==> src/rtl/riscv_pipe_pkg.sv <==
// Shared pipeline types for the hazard/forwarding controller: mux select codes,
// register index width and the shadow-pipeline entry.
package riscv_pipe_pkg;

  localparam int REG_ADDR_W = 5;

  localparam logic [1:0] FWD_RF  = 2'b00;
  localparam logic [1:0] FWD_WB  = 2'b01;
  localparam logic [1:0] FWD_MEM = 2'b10;

  typedef struct packed {
    logic                  valid;
    logic [REG_ADDR_W-1:0] rd;
    logic                  regwrite;
    logic                  memread;
  } shadow_t;

  // A producer in a later stage matches a source only if it really writes a
  // non-zero register and the consumer actually reads that operand.
  function automatic logic shadow_hit(input shadow_t s,
                                      input logic [REG_ADDR_W-1:0] rs,
                                      input logic use_rs);
    return s.valid & s.regwrite & (s.rd != '0) & (s.rd == rs) & use_rs;
  endfunction

endpackage

==> src/rtl/hazard_stage_reg.sv <==
// One shadow-pipeline entry: async active-low reset, load enable, and a bubble
// input that loads an invalid entry instead of d.
module hazard_stage_reg
  import riscv_pipe_pkg::*;
(
  input  logic    clk,
  input  logic    rst_n,
  input  logic    en,
  input  logic    bubble,
  input  shadow_t d,
  output shadow_t q
);

  shadow_t entry_q;
  shadow_t entry_d;

  always_comb begin
    entry_d = entry_q;
    if (en) begin
      entry_d = bubble ? shadow_t'('0) : d;
    end
  end

  always_ff @(posedge clk or negedge rst_n) begin
    if (!rst_n) begin
      entry_q <= '0;
    end else begin
      entry_q <= entry_d;
    end
  end

  assign q = entry_q;

endmodule

==> src/rtl/hazard_fwd_unit.sv <==
// Forwarding and hazard controller for the 5-stage pipeline.
// HAZARD_FWD_EN defined: EX/MEM forwarding with load-use stall; undefined: no
// forwarding, stall on any RAW hit against EX or MEM until the producer is in WB.
module hazard_fwd_unit #(
  parameter int REG_ADDR_W = riscv_pipe_pkg::REG_ADDR_W,
  parameter int CNT_W      = 16
) (
  input  logic                  clk,
  input  logic                  rst_n,
  input  logic                  id_valid,
  input  logic [REG_ADDR_W-1:0] id_rs1,
  input  logic [REG_ADDR_W-1:0] id_rs2,
  input  logic                  id_use_rs1,
  input  logic                  id_use_rs2,
  input  logic [REG_ADDR_W-1:0] id_rd,
  input  logic                  id_regwrite,
  input  logic                  id_memread,
  input  logic                  ex_flush,
  input  logic                  stall_ext,
  output logic [1:0]            fwd_a_sel,
  output logic [1:0]            fwd_b_sel,
  output logic                  stall_if_id,
  output logic                  bubble_ex,
  output logic                  flush_if_id,
  output logic [CNT_W-1:0]      stall_cnt
);

  import riscv_pipe_pkg::*;

  shadow_t id_s;
  shadow_t ex_s;
  shadow_t mem_s;
  shadow_t wb_s;

  logic             pipe_en;
  logic             ex_hit_a, ex_hit_b, mem_hit_a, mem_hit_b;
  logic             raw_stall;
  logic             flush_eff;
  logic             flush_pend_q, flush_pend_d;
  logic [1:0]       fwd_a_q, fwd_a_d, fwd_b_q, fwd_b_d;
  logic [1:0]       sel_a_calc, sel_b_calc;
  logic [CNT_W-1:0] stall_cnt_q, stall_cnt_d;

  assign pipe_en = ~stall_ext;

  assign id_s = '{valid:    id_valid,
                  rd:       id_rd,
                  regwrite: id_regwrite,
                  memread:  id_memread};

  hazard_stage_reg u_ex_stage (
    .clk    (clk),
    .rst_n  (rst_n),
    .en     (pipe_en),
    .bubble (bubble_ex),
    .d      (id_s),
    .q      (ex_s)
  );

  hazard_stage_reg u_mem_stage (
    .clk    (clk),
    .rst_n  (rst_n),
    .en     (pipe_en),
    .bubble (1'b0),
    .d      (ex_s),
    .q      (mem_s)
  );

  hazard_stage_reg u_wb_stage (
    .clk    (clk),
    .rst_n  (rst_n),
    .en     (pipe_en),
    .bubble (1'b0),
    .d      (mem_s),
    .q      (wb_s)
  );

  assign ex_hit_a  = shadow_hit(ex_s,  id_rs1, id_use_rs1);
  assign ex_hit_b  = shadow_hit(ex_s,  id_rs2, id_use_rs2);
  assign mem_hit_a = shadow_hit(mem_s, id_rs1, id_use_rs1);
  assign mem_hit_b = shadow_hit(mem_s, id_rs2, id_use_rs2);

`ifdef HAZARD_FWD_EN
  // Only a load in EX cannot be covered by forwarding; it costs one bubble.
  assign raw_stall  = id_valid & ex_s.memread & (ex_hit_a | ex_hit_b);
  assign sel_a_calc = ex_hit_a ? FWD_MEM : (mem_hit_a ? FWD_WB : FWD_RF);
  assign sel_b_calc = ex_hit_b ? FWD_MEM : (mem_hit_b ? FWD_WB : FWD_RF);
`else
  assign raw_stall  = id_valid & (ex_hit_a | ex_hit_b | mem_hit_a | mem_hit_b);
  assign sel_a_calc = FWD_RF;
  assign sel_b_calc = FWD_RF;
`endif

  // A flush seen while frozen is remembered so it still lands on the first
  // unfrozen cycle, whether or not the branch unit keeps ex_flush asserted.
  assign flush_eff   = pipe_en & (ex_flush | flush_pend_q);
  assign flush_if_id = flush_eff;
  assign bubble_ex   = pipe_en & (flush_eff | raw_stall);
  assign stall_if_id = stall_ext | (raw_stall & ~flush_eff);

  always_comb begin
    flush_pend_d = flush_pend_q;
    fwd_a_d      = fwd_a_q;
    fwd_b_d      = fwd_b_q;
    stall_cnt_d  = stall_cnt_q;
    if (stall_ext) begin
      flush_pend_d = flush_pend_q | ex_flush;
    end else begin
      flush_pend_d = 1'b0;
      fwd_a_d      = bubble_ex ? FWD_RF : sel_a_calc;
      fwd_b_d      = bubble_ex ? FWD_RF : sel_b_calc;
      if (raw_stall && !flush_eff && (stall_cnt_q != {CNT_W{1'b1}})) begin
        stall_cnt_d = stall_cnt_q + 1'b1;
      end
    end
  end

  always_ff @(posedge clk or negedge rst_n) begin
    if (!rst_n) begin
      flush_pend_q <= 1'b0;
      fwd_a_q      <= FWD_RF;
      fwd_b_q      <= FWD_RF;
      stall_cnt_q  <= '0;
    end else begin
      flush_pend_q <= flush_pend_d;
      fwd_a_q      <= fwd_a_d;
      fwd_b_q      <= fwd_b_d;
      stall_cnt_q  <= stall_cnt_d;
    end
  end

  assign fwd_a_sel = fwd_a_q;
  assign fwd_b_sel = fwd_b_q;
  assign stall_cnt = stall_cnt_q;

  // The WB entry is kept for observability; write-before-read means nothing
  // here consumes it, nor the memread bit beyond EX.
  logic unused_shadow;
  assign unused_shadow = ^{wb_s, mem_s.memread, ex_s.memread};

endmodule
==> config.mk <==
export PLATFORM = asap7
export DESIGN_NAME = hazard_fwd_unit
export DESIGN_NICKNAME = d
export VERILOG_FILES = /design/src/rtl/riscv_pipe_pkg.sv /design/src/rtl/hazard_stage_reg.sv /design/src/rtl/hazard_fwd_unit.sv
export SDC_FILE = /design/constraint.sdc
export NUM_CORES = 1
export LEC_CHECK = 0
export BUFFER_PORTS_ARGS = -buffer_cell BUFx2_ASAP7_75t_R
export CAP_MARGIN = 25
export CORE_MARGIN = 1
export CORE_UTILIZATION = 45
export CORNER = WC
export DETAILED_ROUTE_END_ITERATION = 10
export GPL_ROUTABILITY_DRIVEN = 0
export PLACE_DENSITY_LB_ADDON = 0.05
export SYNTH_ARGS = -nofsm -noshare
export SYNTH_HDL_FRONTEND = slang
export SYNTH_SLANG_ARGS = --single-unit
==> constraint.sdc <==
# times in ps, capacitances in fF
create_clock -name clk -period 750 [get_ports clk]
set_clock_uncertainty 20 [all_clocks]
set_input_delay 225 -clock clk [delete_from_list [all_inputs] [get_ports clk]]
set_output_delay 225 -clock clk [all_outputs]
set_load 1 [all_outputs]
Yosys cells after proc, flatten, opt, wreduce, memory -nomap -nowiden
Index checks and enable logic that the tools add are counted.

word-level totals
  flip-flop bits (word level) = 31
  bits of input ports = 24
  output and inout bits = 23
  word-level logic and storage cells = 46

cells by class
  $add $sub $neg = 1
  equal/unequal tests = 5
  multiplexer cells = 2
  bitwise gates (word level) = 24
  reductions and logical operators = 6

operator list
  cell                   number
  $eq 5x5->1             4
  $add 16x1->16 const B  1
  $and 1x1->1            16
  $ne 16x16->1 const B   1
  $reduce_bool 5->1      2
  $mux 8                 1
  $or 1x1->1             6
  $logic_and 1x1->1      2
  $not 1->1              2
  $reduce_and 2->1       1
  $logic_not 1->1        1
  $mux 1                 1

Longest topological paths before layout
Gate-level depths: netlist of the first run.

  depth after elaboration = 11
  depth in mapped cells = 8
  depth with buffers taken out = 6

Modules after synthesis
From an unflattened synthesis of the first run, not the netlist that was laid out.

second synthesis, totals
  cell total of the unflattened synthesis = 210
  area total of the unflattened synthesis = 32.703 sq um

by module, submodules not included
  module            times used  cells an instance  area each (sq um)  seq. area each (sq um)
  hazard_fwd_unit   1           138                19.318             6.444
  hazard_stage_reg  2           36                 6.692              3.033

Worst setup path after synthesis of the first run
OpenSTA, ideal clock, no wires.

  kind = input -> output
  from = input port ex_flush
  to = output port stall_if_id
  data arrival time = 484.8 ps
  data required time = 505.0 ps
  path slack = 20.2 ps
  cell stages on the path = 7
  buffers on the path = 2
  cell sequence = INVx1 > AND2x2 > BUFx2 > OA211x2 > AO22x2 > BUFx6f > OR2x2

on the way
  longest elaborated chain between the ends = 5

RTL lines
  what         line                   source
  from (decl)  hazard_fwd_unit.sv:18  input logic ex_flush,
  $or 1x1->1   hazard_fwd_unit.sv:96  assign flush_eff = pipe_en & (ex_flush | flush_pend_q);
  $and 1x1->1  hazard_fwd_unit.sv:96
  $not 1->1    hazard_fwd_unit.sv:99  assign stall_if_id = stall_ext | (raw_stall & ~flush_eff);
  $and 1x1->1  hazard_fwd_unit.sv:99
  $or 1x1->1   hazard_fwd_unit.sv:99
  to (decl)    hazard_fwd_unit.sv:22  output logic stall_if_id,

Every way passes these cells.

Worst setup path in the final report of the first run
  from = input port id_rs2[0]
  to = output port bubble_ex

on the way
  longest elaborated chain between the ends = 9
  elaborated cells on any way between the ends = 12
  classes of those cells = eq/ne: 2; bitwise: 10

RTL lines
  what                       line                   source
  from (decl)                hazard_fwd_unit.sv:12  input logic [REG_ADDR_W-1:0] id_rs2,
  $eq 5x5->1                 riscv_pipe_pkg.sv:23   return s.valid & s.regwrite & (s.rd != '0) & (s.rd == rs) & use_rs;
  $and 1x1->1 (2 in series)  riscv_pipe_pkg.sv:23
  $or 1x1->1 (2 in series)   hazard_fwd_unit.sv:89  assign raw_stall = id_valid & (ex_hit_a | ex_hit_b | mem_hit_a | mem_hit_b);
  $or 1x1->1 *               hazard_fwd_unit.sv:89
  $and 1x1->1 *              hazard_fwd_unit.sv:89
  $or 1x1->1 *               hazard_fwd_unit.sv:98  assign bubble_ex = pipe_en & (flush_eff | raw_stall);
  $and 1x1->1 *              hazard_fwd_unit.sv:98
  to (decl)                  hazard_fwd_unit.sv:23  output logic bubble_ex,

Every way passes the cells marked *; elsewhere a longest branch is shown, timed or not.

==> results of run 1 <==
kinds of logic after synthesis:
| logic type | count (synthesis) | synth area share [%] |
|---|---|---|
| xor+xnor | 33 | 19.32 |
| other cells | 2 | 0.3107 |
| buf+inv | 43 | 8.700 |
| simple gates | 57 | 18.95 |
| compound gates | 26 | 10.98 |
| flops | 31 | 41.74 |
final cells by class:
type                    instances  area, sq um
clock buffers                   6       0.4374
fillers                       349        24.77
inverters                      26        1.137
multi-input cells             116        14.32
flip-flops and latches         31        11.75
well taps                      56        1.633
tie cells                      35        1.531
repair buffers                 46        3.616
cells in the mapped netlist (all sizes together), types with 2 or more instances:
cell type / number / share of area, %
AND2: 11 / 3.4
AND3: 11 / 3.5
AND4: 6 / 2.2
AND5: 6 / 2.5
AO22: 4 / 1.9
AO32: 7 / 2.9
AOI21: 3 / 1.2
AOI211: 2 / 1.2
BUF: 17 / 4.7
DFFASRHQN: 31 / 42
INV: 26 / 4.0
NAND2: 8 / 2.5
NOR2: 8 / 2.5
OA21: 7 / 2.5
OA211: 2 / 0.83
OR2: 2 / 0.62
OR3: 2 / 0.67
OR4: 2 / 0.73
XNOR2: 13 / 7.9
XOR2: 20 / 11
timing repair:
| item | 4_1_cts | 5_1_grt |
|---|---|---|
| setup buffers | 0 | 0 |
| setup endpoints to repair | 2 | 2 |
| pin swaps | 9 | 13 |
| gates resized for setup | 8 | 11 |
state kept, by name (all words and copies together) (netlist names):
name	count
flush_pend_q	1
stall_cnt	16
u_ex_stage.q	7
u_mem_stage.q	7
where the power goes:
group | total, mW | internal, mW | leakage, nW | switching (mW)
Sequential | 0.0345 | 0.0319 | 78.6 | 0.00255
Clock | 0.0181 | 0.00634 | 5.66 | 0.0118
Combinational | 0.0179 | 0.0101 | 254 | 0.00760
worst max-delay path: cells and delay by family:
family / cells / cell delay (ps)
AOI/OAI and AO/OA: 3 / 90
and+or+nand+nor: 2 / 77
buffers and inverters: 2 / 56
xor gates and xnor gates: 1 / 49
per-stage QoR:
step / total power, mW / setup TNS (ps) / hold WS (ps) / std cells / setup slack (ps)
after floorplan: 0.04873 / 0 / 66.20 / 225 / 20.19
after global placement: 0.05244 / -15.66 / 70.29 / 310 / -15.66
after global routing: 0.07339 / -0.02365 / 73.41 / 316 / -0.02365
final: 0.07058 / 0 / 69.52 / 316 / 6.503
after CTS: 0.07066 / 0 / 70.69 / 316 / 0.09681
after detailed placement: 0.05252 / -16.49 / 71.14 / 310 / -16.49
how the worst min path moves through the flow:
stage | startpoint | to | slack (ps) | depth (start not counted)
CTS | stall_cnt[10] | stall_cnt[10] | 71 | 1
finish | stall_cnt[14] | stall_cnt[14] | 70 | 1
global route | stall_cnt[10] | stall_cnt[10] | 73 | 1
global placement | stall_cnt[14] | stall_cnt[14] | 70 | 1
floorplan | stall_cnt[11] | stall_cnt[11] | 66 | 1
detailed placement | stall_cnt[10] | stall_cnt[10] | 71 | 1
per-layer routing:
layer,wire length (microns),vias up,global-route usage [%]
M7,0,-,0
M6,0,0,0
M5,27,0,2.799
M4,42,30,2.976
M3,219,89,11.60
M2,226,1010,16.48
M1,-,715,-
==> flow_summary.toml, run 1 <==
[outcome]
status = "finished, final reports clean"

[sta]
fmax_ghz = 1.345
period_share_pct = 99.13
finalSetupViolations = 0
worst_pin_slew_ps = 205.9
slew_violations = 0
finalCriticalPeriod_ps = 743.5
slew_headroom_pct = 35.65
hold_viol_final = 0

[worst_setup_path]
critPathCaptureType = "output port"
setup.worst_path.class = "input pin to output port"
worst_path_max_delay_cell = "AND5x1"
crit_chain = "BUFx3 > XOR2x2 > AND5x1 > AO22x2 > AO22x2 > NAND2x2 > AOI21x1 > BUFx3"
cp_max_fo = 2
r2r_slack_ps = 207
r2r_end = "stall_cnt[3]"
cp-endpoint = "bubble_ex"
crit_start = "id_rs2[0]"
worstReg2RegStart = "u_mem_stage.q[6]"
ff2ff_path_depth = 7
arrival_ps = 499
startpoint_type = "input pin"
cpPeakStageDelay_ps = 61
critPathRequiredTime_ps = 505

[routing]
dr.pass1.iters = 3
remaining_drc_errors = 0
ant_nets = 0
drt_wl_total_microns = 517
via_count = 1844
wl_per_cell_microns = 1.636
viasPerCell = 5.835
drt_iter0_markers = 66

[placed_design]
hpwl_microns = 409.5
place_area_sq_um = 33.29
port_buffers = 41

[finish]
finalNetCount = 285
final_area_sq_um = 34.42
drive_above_1_share_pct = 40.77
final_cell_mix = "42 x BUFx2, 31 x DFFASRHQNx1, 31 x TIEHIx1"
post-route-util_pct = 58.15
layout_commonest_cell = "BUFx2"
diodes = 0
syn_to_final_growth_pct = 22.27

[synth]
yosysSeqAreaShare_pct = 41.74
postSynth.asyncResetShare_pct = 100.0
synth_area_sq_um = 28.15
ys_types = 29
ys_seq_elements = 31
synth_area_per_cell_sq_um = 0.1466
yosysWarningCount = 1
synthFlopType = "DFFASRHQNx1"
syn_inst = 192

[global_route]
track_usage_pct = 6.814
grt_max_degree = 32
grt_overflow = 0
grt_pass1_vias = 1803
grt_pass1_wl_microns = 852

[cts]
clk_latency_ps = 73
htree_levels = 2
cts_sinks = 31
cts_hold_buf = 0
clkTransAtPathRegs_ps = 43
tritoncts = "built"
clock_path_buffers = 2
root_buffer = "BUFx2"
cts_buffers = 5

[floorplan]
die_area_sq_um = 98.19
die_width_microns = 9.909
core_area_sq_um = 59.19
io-pin-count = 47
num_rows = 28
start_util_pct = 47.56
die_height_microns = 9.909

[power_and_ir_drop]
p_leak_nw = 338.2
vdd_ir_drop_max_mv = 0.4484
power.density_nw_per_um2 = 2050

[job]
maxCapViolations = 0

[min_path]
holdCritPathClass = "register to register"
No activity file was read; power rests on OpenSTA's default activity.
==> run 2: changes to the inputs <==
--- a/config.mk
+++ b/config.mk
@@ -8,7 +8,7 @@
 export BUFFER_PORTS_ARGS = -buffer_cell BUFx2_ASAP7_75t_R
 export CAP_MARGIN = 25
 export CORE_MARGIN = 1
-export CORE_UTILIZATION = 45
+export CORE_UTILIZATION = 40
 export CORNER = WC
 export DETAILED_ROUTE_END_ITERATION = 10
 export GPL_ROUTABILITY_DRIVEN = 0
==> flow_summary.toml, run 2 (synthesized netlist as in run 1, its figures left out) <==
[global_route]
grt_pass1_wl_microns = 870
grt_max_degree = 32
grt_pass1_vias = 1880
track_usage_pct = 6.272
grt_overflow = 0

[worst_setup_path]
worstReg2RegStart = "u_mem_stage.q[4]"
setup.worst_path.class = "input pin to output port"
crit_family = "compound AO/OA/AOI/OAI gates"
worst_path_max_delay_cell = "AND5x1"
cp_common_cell = "AO22x2"
r2r_slack_ps = 213
critPathCaptureType = "output port"
r2r_end = "stall_cnt[3]"
crit_chain = "BUFx2 > XOR2x2 > AND5x1 > AO22x2 > AO22x2 > NAND2x2 > AOI21x1 > BUFx3"
arrival_ps = 498
crit_start = "id_rs1[3]"
startpoint_type = "input pin"
cpPeakStageDelay_ps = 59
cp_max_fo = 2
cp.buffers_inverters = 2
critPathRequiredTime_ps = 505
ff2ff_path_depth = 7

[min_path]
holdPathEnd = "stall_cnt[3]"
hold_depth = 1
min_from = "stall_cnt[3]"
holdCritPathClass = "register to register"

[finish]
syn_to_final_growth_pct = 22.73
layout_commonest_cell = "BUFx2"
finalNetCount = 285
drive_above_1_share_pct = 40.84
fill_cells = 398
largest_reg_flops = 16
diodes = 0
final_area_sq_um = 34.55
final_cell_mix = "45 x BUFx2, 31 x DFFASRHQNx1, 31 x TIEHIx1"

[routing]
dr.pass1.iters = 2
wl_per_cell_microns = 1.655
wl_m4_microns = 42
drt_iter0_markers = 39
ant_nets = 0
viasPerCell = 5.891
wl_m3_microns = 228
wl_m2_microns = 233
via_count = 1897
remaining_drc_errors = 0
drt_wl_total_microns = 533

[sta]
rsz0062_at_grt = "no"
finalCriticalPeriod_ps = 743.5
slew_headroom_pct = 33.65
fin_ws_ps = 6.508
worst_pin_slew_ps = 212.3
hold_viol_final = 0
period_share_pct = 99.13
finalSetupViolations = 0
fmax_ghz = 1.345
slew_violations = 0

[cts]
cts_hold_buf = 0
cts_sinks = 31
cts_buffers = 5
clkTransAtPathRegs_ps = 43
root_buffer = "BUFx2"
clk_latency_ps = 75
htree_levels = 2
tritoncts = "built"
clock_path_buffers = 2
cts_setup_buffers = 0

[power_and_ir_drop]
p_leak_nw = 340.4
power_uw = 78.33
vdd_ir_drop_max_mv = 0.6641
power.density_nw_per_um2 = 2267

[job]
maxCapViolations = 0

[placed_design]
hpwl_microns = 410.9
pre_cts_slack_ps = -11.24
port_buffers = 41
place_area_sq_um = 33.40

[floorplan]
die_width_microns = 10.39
start_util_pct = 41.80
io-pin-count = 47
die_height_microns = 10.39
num_rows = 30
die_area_sq_um = 107.9
core_area_sq_um = 67.36

[outcome]
status = "finished, final reports clean"
run 2: cell count changes in the layout (fill, tap and decap cells not counted), sizes merged:
cell / delta
BUF: +2
run 2: how the worst max path moves through the flow:
| stage | endpoint | slack (ps) | depth (start not counted) |
|---|---|---|---|
| floorplan | stall_if_id | 20 | 7 |
| detailed placement | bubble_ex | -11 | 8 |
| global placement | bubble_ex | -14 | 8 |
| finish | bubble_ex | 7 | 8 |
| global route | bubble_ex | 0.05 | 8 |
| CTS | bubble_ex | 0.6 | 8 |
run 2: what timing repair did:
item | CTS | global route
endpoints found under the setup margin | 1 | 1
gates resized for setup | 5 | 6
endpoints found under the hold margin | 0 | 0
gates cloned | 0 | 0
pin swaps | 4 | 14
run 2: area by class of cell:
type / count / area [sq um] / share of cell area [%]
clock buffers: 8 / 0.7873 / 2.278
tie cells: 35 / 1.531 / 4.430
well taps: 60 / 1.750 / 5.063
flip-flops and latches: 31 / 11.75 / 34.01
inverters: 26 / 1.137 / 3.291
repair buffers: 46 / 3.455 / 10.00
multi-input cells: 116 / 14.14 / 40.93
run 2: power breakdown:
part | leakage, nW | switching, mW | internal [mW]
registers | 78.6 | 0.00256 | 0.0319
clock network | 12.3 | 0.0129 | 0.0133
logic | 249 | 0.00748 | 0.00984
total | 340 | 0.0230 | 0.0550
run 2: stage by stage:
step           setup TNS (ps)  instances  hold slack, ps  util, %
3_5_place_dp           -11.24        314           70.31    49.59
2_1_floorplan               0        225           66.20        -
3_3_place_gp           -14.05        314           69.39    49.59
6_report                    0        322           69.52    51.30
4_1_cts                     0        322           69.66    50.93
5_1_grt                     0        322           71.80    51.30
run 2: metal layers:
layer / global-route usage, % / part of all wire, % / vias up
M1: - / - / 716
M2: 14.70 / 44 / 1053
M3: 10.82 / 43 / 94
M4: 2.901 / 7.9 / 34
M5: 2.553 / 5.3 / 0
M6: 0 / 0 / 0
M7: 0 / 0 / -
==> run 3: changes to the inputs <==
--- a/config.mk
+++ b/config.mk
@@ -10,8 +10,10 @@
 export CORE_MARGIN = 1
 export CORE_UTILIZATION = 40
 export CORNER = WC
+export CTS_CLUSTER_DIAMETER = 8
 export DETAILED_ROUTE_END_ITERATION = 10
 export GPL_ROUTABILITY_DRIVEN = 0
+export GPL_TIMING_DRIVEN = 0
 export PLACE_DENSITY_LB_ADDON = 0.05
 export SYNTH_ARGS = -nofsm -noshare
 export SYNTH_HDL_FRONTEND = slang
==> flow_summary.toml, run 3 (synthesized netlist as in run 1, its figures left out) <==
[placed_design]
dpl.cell_count = 325
hpwl_microns = 423.7
port_buffers = 40
pre_cts_slack_ps = -58.45

[finish]
final_cells = 336
diodes = 0
layout_commonest_cell = "BUFx2"
post-route-util_pct = 54.44
finalNetCount = 299
largest_reg_flops = 16
drive_above_1_share_pct = 44.20
final_cell_mix = "54 x BUFx2, 31 x DFFASRHQNx1, 31 x TIEHIx1"
fill_cells = 411
syn_to_final_growth_pct = 30.24

[sta]
rsz0062_at_grt = "yes"
fin_ws_ps = 0.9944
slew_violations = 0
slew_headroom_pct = 32.87
hold_viol_final = 0
finalSetupViolations = 0
finalCriticalPeriod_ps = 749.0
fmax_ghz = 1.335
worst_pin_slew_ps = 214.8
period_share_pct = 99.87

[floorplan]
num_rows = 30
io-pin-count = 47
die_width_microns = 10.39
core_area_sq_um = 67.36
die_area_sq_um = 107.9
die_height_microns = 10.39
start_util_pct = 41.80

[routing]
via_count = 1943
drt_iter0_markers = 32
remaining_drc_errors = 0
wl_m4_microns = 41
wl_m3_microns = 240
dr.pass1.iters = 2
ant_nets = 0
wl_per_cell_microns = 1.658
viasPerCell = 5.783
wl_m2_microns = 237
drt_wl_total_microns = 557

[cts]
cts_hold_buf = 0
cts_buffers = 5
htree_levels = 2
tritoncts = "built"
clkTransAtPathRegs_ps = 47
clock_path_buffers = 2
root_buffer = "BUFx2"
clk_latency_ps = 75
cts_sinks = 31

[min_path]
hold_depth = 1
holdCritPathClass = "register to register"

[global_route]
grt_overflow = 0
grt_pass1_vias = 1932
track_usage_pct = 6.623
grt_max_degree = 32
grt_pass1_wl_microns = 912

[worst_setup_path]
setup.worst_path.class = "input pin to output port"
critPathRequiredTime_ps = 505
cp_max_fo = 7
startpoint_type = "input pin"
arrival_ps = 504
critPathCaptureType = "output port"
ff2ff_path_depth = 7

[job]
maxCapViolations = 0

[outcome]
status = "finished, final reports clean"

[power_and_ir_drop]
vdd_ir_drop_max_mv = 0.6871
power.density_nw_per_um2 = 2162
power_uw = 79.28
p_leak_nw = 389.7
-- run 3: critical path, cell delays in order --
cell,delay [ps]
BUFx6f,21
XOR2x2,47
AND5x1,61
AO22x2,38
AO22x2,38
NAND2x2,22
AOI21x1,20
BUFx3,30
-- run 3: area by class of cell --
cell class	count	area, sq um	share of cell area (%)
tap	60	1.750	4.771
inverter	26	1.137	3.101
tie	35	1.531	4.175
sequential	31	11.75	32.05
clock buffer	8	0.7144	1.948
multi-input combinational	116	14.32	39.05
buffer	16	1.239	3.380
timing repair buffer	44	4.228	11.53
-- run 3: final timing paths --
path	start	endpoint	slack, ps
hold / removal	stall_cnt[4]	stall_cnt[4]	69
setup / recovery	id_rs2[2]	bubble_ex	1
hold reg to reg	stall_cnt[4]	stall_cnt[4]	69
min in group asynchronous	rst_n	stall_cnt[15]	161
max in group asynchronous	rst_n	u_ex_stage.q[6]	496
setup reg to reg	u_ex_stage.q[4]	stall_cnt[7]	234
-- run 3: report_power, final --
part / switching [mW] / total [mW] / internal, mW
Combinational: 0.00791 / 0.0201 / 0.0119
Clock: 0.0129 / 0.0246 / 0.0117
Sequential: 0.00263 / 0.0346 / 0.0319
-- run 3: what timing repair did --
item | 4_1_cts | 5_1_grt
setup endpoints to repair | 2 | 2
pin swaps | 23 | 9
resized for setup | 34 | 7
cloned | 0 | 0
endpoints found under the hold margin | 0 | 0
setup buffers | 3 | 1
-- run 3: stage by stage --
stage | hold slack (ps) | TNS (ps) | area, sq um
after detailed placement | 70.28 | -91.38 | 34.26
after global routing | 71.85 | -6.513 | 36.67
after floorplan | 66.20 | 0 | 29.60
after CTS | 70.12 | 0 | 36.22
final | 69.43 | 0 | 36.67
after global placement | 69.11 | -90.58 | 34.26
-- run 3: metal layers --
layer,up-vias,part of all wire [%],track usage [%]
M2,1059,43,15.25
M6,0,0,0
M5,0,6.5,3.095
M3,106,43,11.70
M1,742,-,-
M4,36,7.4,2.640
M7,-,0,0
